### src/rtl/mac_feeder_pkg.sv
// Shared types for the MAC operand feeder: FSM state encoding and the operand pair layout.
// Optional occupancy output is enabled with the MAC_FEEDER_LEVEL_EN macro (see mac_operand_feeder).
package mac_feeder_pkg;

    localparam int DATA_W_DEF = 10;

    typedef enum logic [1:0] {
        IDLE,
        RUN,
        DRAIN
    } feeder_state_e;

    typedef struct packed {
        logic signed [DATA_W_DEF-1:0] a;
        logic signed [DATA_W_DEF-1:0] b;
    } operand_pair_t;

endpackage

### src/rtl/mac_operand_fifo.sv
// Synchronous FIFO holding operand pairs; extra pointer bit separates full from empty.
// With MAC_FEEDER_LEVEL_EN defined it also exports a registered occupancy count.
module mac_operand_fifo #(
    parameter int WIDTH = 20,
    parameter int DEPTH = 8
) (
    input  logic             clk,
    input  logic             reset,
    input  logic             push_i,
    input  logic             pop_i,
    input  logic [WIDTH-1:0] wdata_i,
    output logic [WIDTH-1:0] rdata_o,
    output logic             full_o,
    output logic             empty_o
`ifdef MAC_FEEDER_LEVEL_EN
    ,
    output logic [$clog2(DEPTH):0] count_o
`endif
);

    localparam int AW = $clog2(DEPTH);

    logic [WIDTH-1:0] mem_q [DEPTH];
    logic [AW:0]      wrPtr_q;
    logic [AW:0]      rdPtr_q;
    logic             doPush;
    logic             doPop;

    assign empty_o = (wrPtr_q == rdPtr_q);
    assign full_o  = (wrPtr_q[AW] != rdPtr_q[AW]) && (wrPtr_q[AW-1:0] == rdPtr_q[AW-1:0]);
    assign doPush  = push_i && !full_o;
    assign doPop   = pop_i && !empty_o;
    assign rdata_o = mem_q[rdPtr_q[AW-1:0]];

    always_ff @(posedge clk) begin
        if (doPush) begin
            mem_q[wrPtr_q[AW-1:0]] <= wdata_i;
        end
    end

    always_ff @(posedge clk or posedge reset) begin
        if (reset) begin
            wrPtr_q <= '0;
            rdPtr_q <= '0;
        end else begin
            if (doPush) begin
                wrPtr_q <= wrPtr_q + (AW+1)'(1);
            end
            if (doPop) begin
                rdPtr_q <= rdPtr_q + (AW+1)'(1);
            end
        end
    end

`ifdef MAC_FEEDER_LEVEL_EN
    // Kept as its own register so the exported level is glitch-free and equals wr-rd.
    always_ff @(posedge clk or posedge reset) begin
        if (reset) begin
            count_o <= '0;
        end else begin
            case ({doPush, doPop})
                2'b10:   count_o <= count_o + (AW+1)'(1);
                2'b01:   count_o <= count_o - (AW+1)'(1);
                default: count_o <= count_o;
            endcase
        end
    end
`endif

endmodule

### src/rtl/mac_operand_feeder.sv
// Buffers (a,b) pairs and issues one per cycle to the 10-bit MAC for a programmed length, then pulses done.
// Define MAC_FEEDER_LEVEL_EN to expose the FIFO occupancy on the 'level' output.
module mac_operand_feeder
    import mac_feeder_pkg::*;
#(
    parameter int DATA_W  = DATA_W_DEF,
    parameter int DEPTH   = 8,
    parameter int LEN_W   = 10,
    parameter int MAC_LAT = 2
) (
    input  logic              clk,
    input  logic              reset,
    input  logic              s_valid,
    output logic              s_ready,
    input  logic [DATA_W-1:0] s_a,
    input  logic [DATA_W-1:0] s_b,
    input  logic              start,
    input  logic [LEN_W-1:0]  len,
    output logic [DATA_W-1:0] mac_a,
    output logic [DATA_W-1:0] mac_b,
    output logic              mac_valid,
    output logic              mac_last,
    output logic              busy,
    output logic              done
`ifdef MAC_FEEDER_LEVEL_EN
    ,
    output logic [$clog2(DEPTH):0] level
`endif
);

    localparam int DRAIN_W = (MAC_LAT < 1) ? 1 : $clog2(MAC_LAT + 1);

    feeder_state_e        state_q;
    logic [LEN_W-1:0]     len_q;
    logic [LEN_W-1:0]     issueCnt_q;
    logic [DRAIN_W-1:0]   drainCnt_q;
    logic [DATA_W-1:0]    macA_q;
    logic [DATA_W-1:0]    macB_q;
    logic                 macValid_q;
    logic                 macLast_q;
    logic                 busy_q;
    logic                 done_q;

    logic                 fifoFull;
    logic                 fifoEmpty;
    logic                 push;
    logic                 pop;
    logic [2*DATA_W-1:0]  head;

    assign s_ready = !fifoFull;
    assign push    = s_valid && !fifoFull;
    assign pop     = (state_q == RUN) && !fifoEmpty;

    mac_operand_fifo #(
        .WIDTH (2*DATA_W),
        .DEPTH (DEPTH)
    ) u_fifo (
        .clk     (clk),
        .reset   (reset),
        .push_i  (push),
        .pop_i   (pop),
        .wdata_i ({s_a, s_b}),
        .rdata_o (head),
        .full_o  (fifoFull),
        .empty_o (fifoEmpty)
`ifdef MAC_FEEDER_LEVEL_EN
        ,
        .count_o (level)
`endif
    );

    // A beat is issued only when the FIFO has data; empty cycles in RUN become bubbles.
    always_ff @(posedge clk or posedge reset) begin
        if (reset) begin
            state_q    <= IDLE;
            len_q      <= '0;
            issueCnt_q <= '0;
            drainCnt_q <= '0;
            macA_q     <= '0;
            macB_q     <= '0;
            macValid_q <= 1'b0;
            macLast_q  <= 1'b0;
            busy_q     <= 1'b0;
            done_q     <= 1'b0;
        end else begin
            macValid_q <= 1'b0;
            macLast_q  <= 1'b0;
            done_q     <= 1'b0;
            case (state_q)
                IDLE: begin
                    if (start && (len != '0)) begin
                        len_q      <= len;
                        issueCnt_q <= '0;
                        busy_q     <= 1'b1;
                        state_q    <= RUN;
                    end
                end
                RUN: begin
                    if (pop) begin
                        macA_q     <= head[2*DATA_W-1:DATA_W];
                        macB_q     <= head[DATA_W-1:0];
                        macValid_q <= 1'b1;
                        issueCnt_q <= issueCnt_q + LEN_W'(1);
                        if (issueCnt_q == len_q - LEN_W'(1)) begin
                            macLast_q  <= 1'b1;
                            drainCnt_q <= '0;
                            state_q    <= DRAIN;
                        end
                    end
                end
                DRAIN: begin
                    // Wait out the MAC pipeline so done coincides with its result being settled.
                    if (drainCnt_q == DRAIN_W'(MAC_LAT)) begin
                        done_q  <= 1'b1;
                        busy_q  <= 1'b0;
                        state_q <= IDLE;
                    end else begin
                        drainCnt_q <= drainCnt_q + DRAIN_W'(1);
                    end
                end
                default: state_q <= IDLE;
            endcase
        end
    end

    assign mac_a     = macA_q;
    assign mac_b     = macB_q;
    assign mac_valid = macValid_q;
    assign mac_last  = macLast_q;
    assign busy      = busy_q;
    assign done      = done_q;

endmodule

### config.mk
export PLATFORM = ihp-sg13g2
export DESIGN_NAME = mac_operand_feeder
export DESIGN_NICKNAME = d
export VERILOG_FILES = /design/src/rtl/mac_feeder_pkg.sv /design/src/rtl/mac_operand_fifo.sv /design/src/rtl/mac_operand_feeder.sv
export SDC_FILE = /design/constraint.sdc
export NUM_CORES = 1
export LEC_CHECK = 0
export BUFFER_PORTS_ARGS = -buffer_cell sg13g2_buf_1
export CAP_MARGIN = 20
export CORE_MARGIN = 20
export CORE_UTILIZATION = 30
export DETAILED_ROUTE_END_ITERATION = 16
export GPL_ROUTABILITY_DRIVEN = 0
export MAX_ROUTING_LAYER = Metal4
export PLACE_DENSITY = 0.58
export SLEW_MARGIN = 20
export SYNTH_ARGS = -nofsm -noshare
export SYNTH_HDL_FRONTEND = slang
export SYNTH_SLANG_ARGS = --single-unit
### constraint.sdc
create_clock -name clk -period 1.3 [get_ports clk]
set_clock_uncertainty 0.05 [all_clocks]
set_input_delay 0.195 -clock clk [delete_from_list [all_inputs] [get_ports clk]]
set_output_delay 0.195 -clock clk [all_outputs]
set_load 0.01 [all_outputs]
# After elaboration in Yosys (flattened, before gate mapping)
# Memory sizes are Yosys's and may differ from the RTL's. A register that Yosys moved wholly into a read port is not among the register bits.
# Cells that the tools add are included.
dict set report word_totals {
  regBits 36
  latchBits 0
  ram_bits 160
  mem_bits_ro 0
  inputBits 34
  output_inout_bits 25
  wordCells 71
  mem_count 1
}
dict set report op_classes {
  n_addsub 5
  mul 0
  div 0
  magnitude_cmp 0
  n_eq_ne 12
  n_shift 0
  n_mux 24
  n_bitwise 0
  n_reduce_logical 19
}
# memory depth width rd rd_clocked_by_memory_dff write_ports line
set memory_table {}
lappend memory_table {u_fifo.mem_q 8 20 1 1 1 mac_operand_fifo.sv:23} ;# logic [WIDTH-1:0] mem_q [DEPTH];
# operator n
set ops {}
lappend ops {{10-bit two-way mux} 2}
lappend ops {{10-bit case mux with 2 select lines} 1}
lappend ops {{2-bit two-way mux} 7}
lappend ops {{1-bit two-way mux} 11}
lappend ops {{10-bit by 1-bit adder with 10-bit output, second input constant} 1}
lappend ops {{10-bit == test} 1}
lappend ops {{10-bit nonzero test} 1}
lappend ops {{10-bit by 1-bit subtractor with 10-bit output, second input constant} 1}
lappend ops {{4-bit by 1-bit adder with 4-bit output, second input constant} 2}
lappend ops {{4-bit AND reduction} 2}
lappend ops {{1-bit logical AND} 6}
lappend ops {{2-bit != test, second input constant} 3}
lappend ops {{2-bit case mux with 3 select lines} 1}
lappend ops {{3-bit AND reduction} 2}
lappend ops {{2-bit nonzero test} 3}
lappend ops {{2-bit == test, second input constant} 2}
lappend ops {{4-bit == test} 1}
lappend ops {{2-bit by 1-bit != test with 1-bit output, second input constant} 2}
lappend ops {{2-bit case mux with 2 select lines} 1}
lappend ops {{2-bit AND reduction} 2}
lappend ops {{3-bit == test} 1}
lappend ops {{2-bit by 1-bit adder with 2-bit output, second input constant} 1}
lappend ops {{2-bit by 1-bit == test with 1-bit output, second input constant} 1}
lappend ops {{1-bit logical NOT} 2}
lappend ops {{other kinds (3)} 3}

# Longest topological paths before layout
# Gate-level depths: netlist (run 1).
dict set report logic_depth {
  depth_word 7
  ltp_mapped 8
  depth_no_buf 7
}

# Modules after synthesis
# A second synthesis (run 1) with hierarchy kept.
dict set report unflattened {
  cells_unflattened 677
  hier_area_um2 18320.0
}
# mod instances cells_each area_per_inst_um2 seq_area_each_um2
set by_module_without_submodules {}
lappend by_module_without_submodules {mac_operand_fifo 1 489 14273.9 8230.1}
lappend by_module_without_submodules {mac_operand_feeder 1 188 4046.1 2351.5}

# Least setup slack after synthesis (run 1)
# Ideal clock, no wire load.
dict set report synth_path {
  path_type {register to register}
  start {register u_fifo.rdPtr_q[0]}
  end {memory u_fifo.mem_q[5][0]}
  setup_ps 122
  t_arrival_ps 1176
  required_time_ps 1128
  setup_slack_ps -48
  stages_incl_launch_ff 9
  path_buffers 2
  synth_period_minus_slack_ps 1348
  cell_sequence {dfrbpq_1 -> buf_4 -> xnor2_1 -> nand4_1 -> nand2_2 -> nor2_2 -> nand3_1 -> buf_8 -> mux2_1}
}
dict set report synth_via {
  elab_chain_cells 7
}
# item line
set synth_rtl {}
lappend synth_rtl {{from (decl)} mac_operand_fifo.sv:25} ;# logic [AW:0] rdPtr_q;
lappend synth_rtl {{from (signal assigned)} mac_operand_fifo.sv:50} ;# rdPtr_q <= rdPtr_q + (AW+1)'(1);
lappend synth_rtl {{3-bit == test *} mac_operand_fifo.sv:30} ;# assign full_o = (wrPtr_q[AW] != rdPtr_q[AW]) && (wrPtr_q[AW-1:0] == rdPtr_q[AW-1:0]);
lappend synth_rtl {{1-bit logical AND *} mac_operand_fifo.sv:30}
lappend synth_rtl {{1-bit logical NOT *} -}
lappend synth_rtl {{via s_ready} mac_operand_feeder.sv:14} ;# output logic s_ready,
lappend synth_rtl {{1-bit logical AND} mac_operand_feeder.sv:51} ;# assign push = s_valid && !fifoFull;
lappend synth_rtl {{1-bit logical AND *} mac_operand_fifo.sv:31} ;# assign doPush = push_i && !full_o;
lappend synth_rtl {{1-bit two-way mux *} mac_operand_fifo.sv:36} ;# if (doPush) begin
lappend synth_rtl {{1-bit two-way mux (implied by the code) *} mac_operand_fifo.sv:37} ;# mem_q[wrPtr_q[AW-1:0]] <= wdata_i;
lappend synth_rtl {{to (decl)} mac_operand_fifo.sv:23}
# The timed path passes the listed nets; every way through them passes the cells marked *.

# Worst setup path in the final report (run 1)
dict set report layout_path {
  start {register u_fifo.wrPtr_q[0]}
  end {memory u_fifo.mem_q[7][1]}
}
dict set report layout_via {
  elab_chain_cells 7
}
# item line
set layout_rtl {}
lappend layout_rtl {{from (decl)} mac_operand_fifo.sv:24} ;# logic [AW:0] wrPtr_q;
lappend layout_rtl {{from (signal assigned)} mac_operand_fifo.sv:47} ;# wrPtr_q <= wrPtr_q + (AW+1)'(1);
lappend layout_rtl {{3-bit == test} mac_operand_fifo.sv:30}
lappend layout_rtl {{1-bit logical AND} mac_operand_fifo.sv:30}
lappend layout_rtl {{1-bit logical NOT} {mac_operand_fifo.sv:31, mac_operand_feeder.sv:51}}
lappend layout_rtl {{1-bit logical AND} mac_operand_feeder.sv:51}
lappend layout_rtl {{1-bit logical AND} mac_operand_fifo.sv:31}
lappend layout_rtl {{1-bit two-way mux} mac_operand_fifo.sv:36}
lappend layout_rtl {{1-bit two-way mux (implied by the code)} mac_operand_fifo.sv:37}
# Several ways; a longest one is shown, not always the timed one.

==> results of run 1 <==
==> area by class of cell <==
cell class / count / area share
clock buffers: 33 / 0.0616
inverters: 12 / 0.00322
multi-input cells: 425 / 0.303
flip-flops and latches: 216 / 0.470
tie cells: 160 / 0.0515
repair buffers: 198 / 0.111
==> how the worst min path moves through the flow <==
stage | start | to | cells after the start
floorplan | u_fifo.wrPtr_q[3] | u_fifo.wrPtr_q[3] | 1
global placement | mac_b[4] | mac_b[4] | 2
detailed placement | mac_b[6] | mac_b[6] | 2
CTS | len[0] | len_q[0] | 3
global route | len[8] | len_q[8] | 2
finish | len[0] | len_q[0] | 3
==> synth_stat cells (6+ instances only) <==
| cell | number | area share |
|---|---|---|
| o21ai_1 | 28 | 0.014 |
| xor2_1 | 10 | 0.0080 |
| nor2_1 | 21 | 0.0084 |
| nand2_1 | 33 | 0.013 |
| nand3_1 | 9 | 0.0045 |
| a21oi_1 | 22 | 0.011 |
| nor3_1 | 11 | 0.0055 |
| xnor2_1 | 21 | 0.017 |
| mux2_1 | 168 | 0.17 |
| nand4_1 | 6 | 0.0036 |
| nor2b_1 | 22 | 0.011 |
| inv_1 | 12 | 0.0036 |
| mux4_1 | 40 | 0.084 |
| buf_1 | 37 | 0.015 |
| buf_8 | 8 | 0.010 |
| buf_2 | 19 | 0.0095 |
| dfrbpq_1 | 216 | 0.58 |
==> cell families after synthesis <==
kind of cell | after synthesis | share of synthesized area
compound gates | 55 | 0.0289
buf+inv | 79 | 0.0408
mux | 210 | 0.255
simple gates | 129 | 0.0652
xor+xnor | 31 | 0.0249
flops | 216 | 0.585
other cells | 1 | 0.000401
==> sequential cells by signal (all words and copies together) (netlist names) <==
register and cells:
mac_last 1, mac_b 10, u_fifo.rdPtr_q 4, busy 1, issueCnt_q 10, len_q 10
u_fifo.wrPtr_q 4, drainCnt_q 2, state_q 2, done 1, u_fifo.mem_q 160, mac_valid 1
mac_a 10
==> metrics by stage <==
step | instances | instance area (sq um) | total power [W]
3_3_place_gp | 988 | 20400 | 0.0230
5_1_grt | 1044 | 22500 | 0.0302
3_5_place_dp | 988 | 20400 | 0.0231
4_1_cts | 1028 | 22000 | 0.0287
2_1_floorplan | 880 | 19300 | 0.0206
6_report | 1044 | 22500 | 0.0289
==> power by group <==
part	total (W)	internal (W)	switching (W)
Clock	0.00530	0.00339	0.00191
Sequential	0.0146	0.0135	0.00110
Combinational	0.00902	0.00554	0.00348
Total	0.0289	0.0224	0.00648
==> routing by layer <==
layer | up-vias | GRT usage
Metal2 | 2729 | 0.118
Metal4 | 0 | 0
Metal3 | 23 | 0.0871
Metal1 | 3256 | -
Metal5 | - | -
==> worst register-to-register path: cells and delay by family, from the launching register on <==
kind,cells,stage delay [ps]
AND/OR/NAND/NOR,3,430
buffers and inverters,3,320
flip-flops,1,180
multiplexers,1,150
XOR/XNOR,1,100
==> what timing repair did <==
item,in CTS,in global routing
endpoints found under the setup margin,100,182
setup buffers,7,17
pin swaps,5,13
endpoints found under the hold margin,1,0
hold buffers,1,0
gates resized for setup,32,49
==> run_results.csv, run 1 <==
group,metric,value,unit
timing,rsz0062_at_grt,"yes",
synthesis,syn_area_per_cell,25.1,sq um
setup_path,crit_family,"simple AND/OR/NAND/NOR gates",
setup_path,crit_arrival,1490,ps
layout,mostFrequentLayoutCells,"210 x dfrbpq_1, 168 x mux2_1, 160 x tiehi",
die,num_io_pins,59,
synthesis,synth-main-ff-cell,"dfrbpq_1",
detailed_routing,drt_first_pass_iters,4,
setup_path,ff2ff_setup_slack,-70,ps
timing,finalHoldViolCount,0,
setup_path,reg2reg_to,"u_fifo.mem_q[7][1]",
timing,drv_fanout,0,
grt,gr-usage-all-layers,0.0700,
timing,finalCriticalPeriod,1370,ps
pwr,power_density,1280,nW/um^2
placed_design,dp_hpwl,23300,um
die,die_w,286,um
detailed_routing,dr_wl_metal3,14900,um
placed_design,port_buffers,58,
timing,timing.hold.ws,27.4,ps
layout,area_delta_synth_final,24.6,%
clocking,cts_max_path_buffers,3,
grt,grt_max_degree,9,
layout,final_common_cell,"dfrbpq_1",
detailed_routing,num_vias,6008,
layout,antenna_cells,0,
die,rows,64,
timing,setup_viol,46,
layout,seq_area,10600,sq um
timing,setup_ws,-67.9,ps
timing,slew_headroom,0.878,
setup_path,path_buf_inv,3,
synthesis,synthCells,721,
detailed_routing,metal4_length,169,um
timing,fin_setup_tns,-1170,ps
flow_run,maxCapViolCount,0,
setup_path,cp_slowest_cell,"nor4_2",
timing,worst_pin_slew,307,ps
die,initial_core_util,0.305,
grt,grt-ovfl-total,0,
detailed_routing,drt-total-wl,31600,um
setup_path,crit_start,"u_fifo.wrPtr_q[0]",
detailed_routing,wl_metal2,16500,um
detailed_routing,drtIter0Drc,171,
synthesis,ys_types,34,
placed_design,place_ws,-140,ps
layout,multi_input_area,6820,sq um
detailed_routing,top_layer,"Metal4",
setup_path,r2r_cells,8,
synthesis,synth-seq-area-share,0.585,
grt,grt_antenna_before_repair,0,
detailed_routing,drc,0,
die,tap-cell-count,0,
clocking,h-tree-depth,2,
synthesis,yosys_warnings,1,
clocking,numCtsBuffers,32,
timing,fin_crit_sh,1.05,
min_path,hold_class,"input port to register",
setup_path,cpPeakStageDelay,260,ps
timing,drv_slew,0,
die,fp.dieH,286,um
outcome,outcome,"complete, but fails checks",
timing,fmax,0.731,GHz
layout,fin_util,0.380,
outcome,violations,"negative setup slack",
detailed_routing,wl_per_cell,30.3,um
synthesis,synth_area,18100,sq um
clocking,cts.clk_slew.worst_paths,30,ps
die,die_area,81600,sq um
clocking,root_buffer,"buf_8",
setup_path,startpoint_type,"register",
setup_path,endpoint_kind,"register",
layout,drive_above_1_share,0.132,
grt,grt_pass1_vias,6681,
setup_path,required,1420,ps
clocking,clk_latency,300,ps
grt,grt_pass1_wl,47900,um
setup_path,path_max_fanout,6,
setup_path,crit_chain,"xnor2_1, nand4_1, buf_2, nand2_2, nor4_2, buf_8, buf_16, mux2_1",
setup_path,crit-reg2reg-launch,"u_fifo.wrPtr_q[0]",
layout,nFillCells,3561,
detailed_routing,postRouteAntennaNets,0,
pwr,leakage,2470,nW
setup_path,crit_type,"register to register",
clocking,clock-sinks,216,
detailed_routing,vias_per_cell,5.75,
setup_path,crit_path_end,"u_fifo.mem_q[7][1]",
setup_path,cp.depth,8,
synthesis,ys_seq_elements,216,
pwr,peakVddDrop,21.4,mV
clocking,cts_tree,"built",
layout,fin_nets,1079,
die,core,59300,sq um
Power figures use the tool's default switching activity.
==> run 2, diff against run 1 <==
==> constraint.sdc (replaced) <==
create_clock -name clk -period 1.3 [get_ports clk]
set_clock_uncertainty 0.05 [all_clocks]
set_input_delay 0.065 -clock clk [delete_from_list [all_inputs] [get_ports clk]]
set_output_delay 0.065 -clock clk [all_outputs]
set_load 0.01 [all_outputs]
==> run_results.csv, run 2 (synthesis gave the netlist of run 1 again) <==
group,metric,value,unit
detailed_routing,wl_per_cell,29.3,um
clocking,numCtsBuffers,32,
die,tap-cell-count,0,
setup_path,crit-reg2reg-launch,"u_fifo.wrPtr_q[2]",
detailed_routing,drc,0,
clocking,root_buffer,"buf_8",
setup_path,path_max_fanout,5,
timing,fin_crit_sh,1.04,
grt,grt-ovfl-total,0,
setup_path,crit_type,"register to register",
clocking,h-tree-depth,2,
setup_path,endpoint_kind,"register",
timing,finalHoldViolCount,0,
timing,fmax,0.740,GHz
die,num_io_pins,59,
min_path,worstHoldStart,"s_a[4]",
die,die_w,286,um
detailed_routing,postRouteAntennaNets,0,
timing,drv_slew,0,
timing,rsz0062_at_grt,"yes",
die,rows,64,
outcome,outcome,"complete, but fails checks",
placed_design,dp_hpwl,23000,um
detailed_routing,drt-total-wl,31200,um
layout,drive_above_1_share,0.130,
die,core,59300,sq um
detailed_routing,drtIter0Drc,192,
layout,mostFrequentLayoutCells,"209 x dfrbpq_1, 168 x mux2_1, 160 x tiehi",
clocking,cts_tree,"built",
layout,layoutNonFillerInstCount,1064,
timing,timing.hold.ws,21.8,ps
layout,fin_nets,1099,
layout,final_common_cell,"dfrbpq_1",
detailed_routing,drt_first_pass_iters,4,
clocking,cts.clk_slew.worst_paths,30,ps
detailed_routing,vias_per_cell,5.65,
layout,antenna_cells,0,
die,initial_core_util,0.305,
setup_path,crit_arrival,1480,ps
clocking,clock-sinks,216,
clocking,clk_latency,300,ps
layout,largest_reg_flops,160,
setup_path,reg2reg_to,"u_fifo.mem_q[6][9]",
pwr,leakage,2450,nW
timing,worst_pin_slew,265,ps
die,fp.dieH,286,um
timing,setup_ws,-51.5,ps
pwr,peakVddDrop,37.8,mV
grt,grt_max_degree,9,
grt,grt_pass1_vias,6684,
die,die_area,81600,sq um
layout,area_delta_synth_final,27.3,%
outcome,violations,"negative setup slack",
detailed_routing,num_vias,6009,
placed_design,port_buffers,58,
setup_path,r2r_cells,9,
setup_path,ff2ff_setup_slack,-50,ps
setup_path,required,1430,ps
placed_design,place_inst,987,
timing,slew_headroom,0.894,
min_path,whs_endpoint,"u_fifo.mem_q[6][14]",
timing,drv_fanout,0,
pwr,power_density,1260,nW/um^2
min_path,hold_class,"input port to register",
timing,setup_viol,88,
clocking,cts_max_path_buffers,3,
grt,grt_antenna_before_repair,0,
setup_path,startpoint_type,"register",
timing,finalCriticalPeriod,1350,ps
grt,gr-usage-all-layers,0.0700,
min_path,worstHoldPathCells,2,
flow_run,maxCapViolCount,0,
grt,grt_pass1_wl,47900,um
## run 2: critical path, stage by stage (launching register included)
cell      delay (ps)
dfrbpq_2         190
xnor2_1          100
nand4_1          230
nand2_2          120
nor2_2            70
nand3_1           50
buf_4            120
buf_8             90
buf_16            70
mux2_1           160
## run 2: final cells by class
type | count | area (sq um)
clock buffer | 33 | 1390
inverter | 12 | 68.9
fill | 3520 | 36300
timing repair buffer | 218 | 3020
multi-input combinational | 425 | 6810
tie | 160 | 1160
sequential | 216 | 10600
## run 2: where the power goes
part / internal, W / switching (W)
clock: 0.00339 / 0.00190
sequential: 0.0135 / 0.00107
combinational: 0.00566 / 0.00341
## run 2: through the flow
| stage | instance area (sq um) | worst slack, ps | setup TNS, ps | util | total power [W] |
|---|---|---|---|---|---|
| floorplan | 19300 | -12.5 | -144 | - | 0.0206 |
| global placement | 20300 | -76.6 | -2850 | 0.342 | 0.0229 |
| finish | 23000 | -51.5 | -2590 | 0.388 | 0.0289 |
| detailed placement | 20300 | -91.0 | -3010 | 0.342 | 0.0230 |
| CTS | 22200 | -44.9 | -1070 | 0.375 | 0.0286 |
| global route | 23000 | -128 | -11640 | 0.388 | 0.0304 |
## run 2: timing repair
item,in CTS,in global routing
setup buffers,8,18
hold buffers,22,1
endpoints found under the setup margin,103,190
hold endpoints to repair,58,2
gates resized for setup,25,74
pin swaps,6,15
## run 2: worst max path at each step
stage	from	end
final	u_fifo.wrPtr_q[2]	u_fifo.mem_q[6][9]
after global placement	u_fifo.rdPtr_q[0]	mac_a[3]
after detailed placement	u_fifo.rdPtr_q[0]	mac_a[1]
after global routing	u_fifo.wrPtr_q[3]	u_fifo.mem_q[7][1]
after floorplan	len_q[2]	state_q[0]
after CTS	u_fifo.wrPtr_q[3]	u_fifo.mem_q[3][7]
## run 2: metal layers
layer   track usage  vias up  wire [um]
Metal1            -     3318          -
Metal3       0.0848       18      14300
Metal2        0.121     2673      16800
Metal5            -        -          0
Metal4            0        0        143
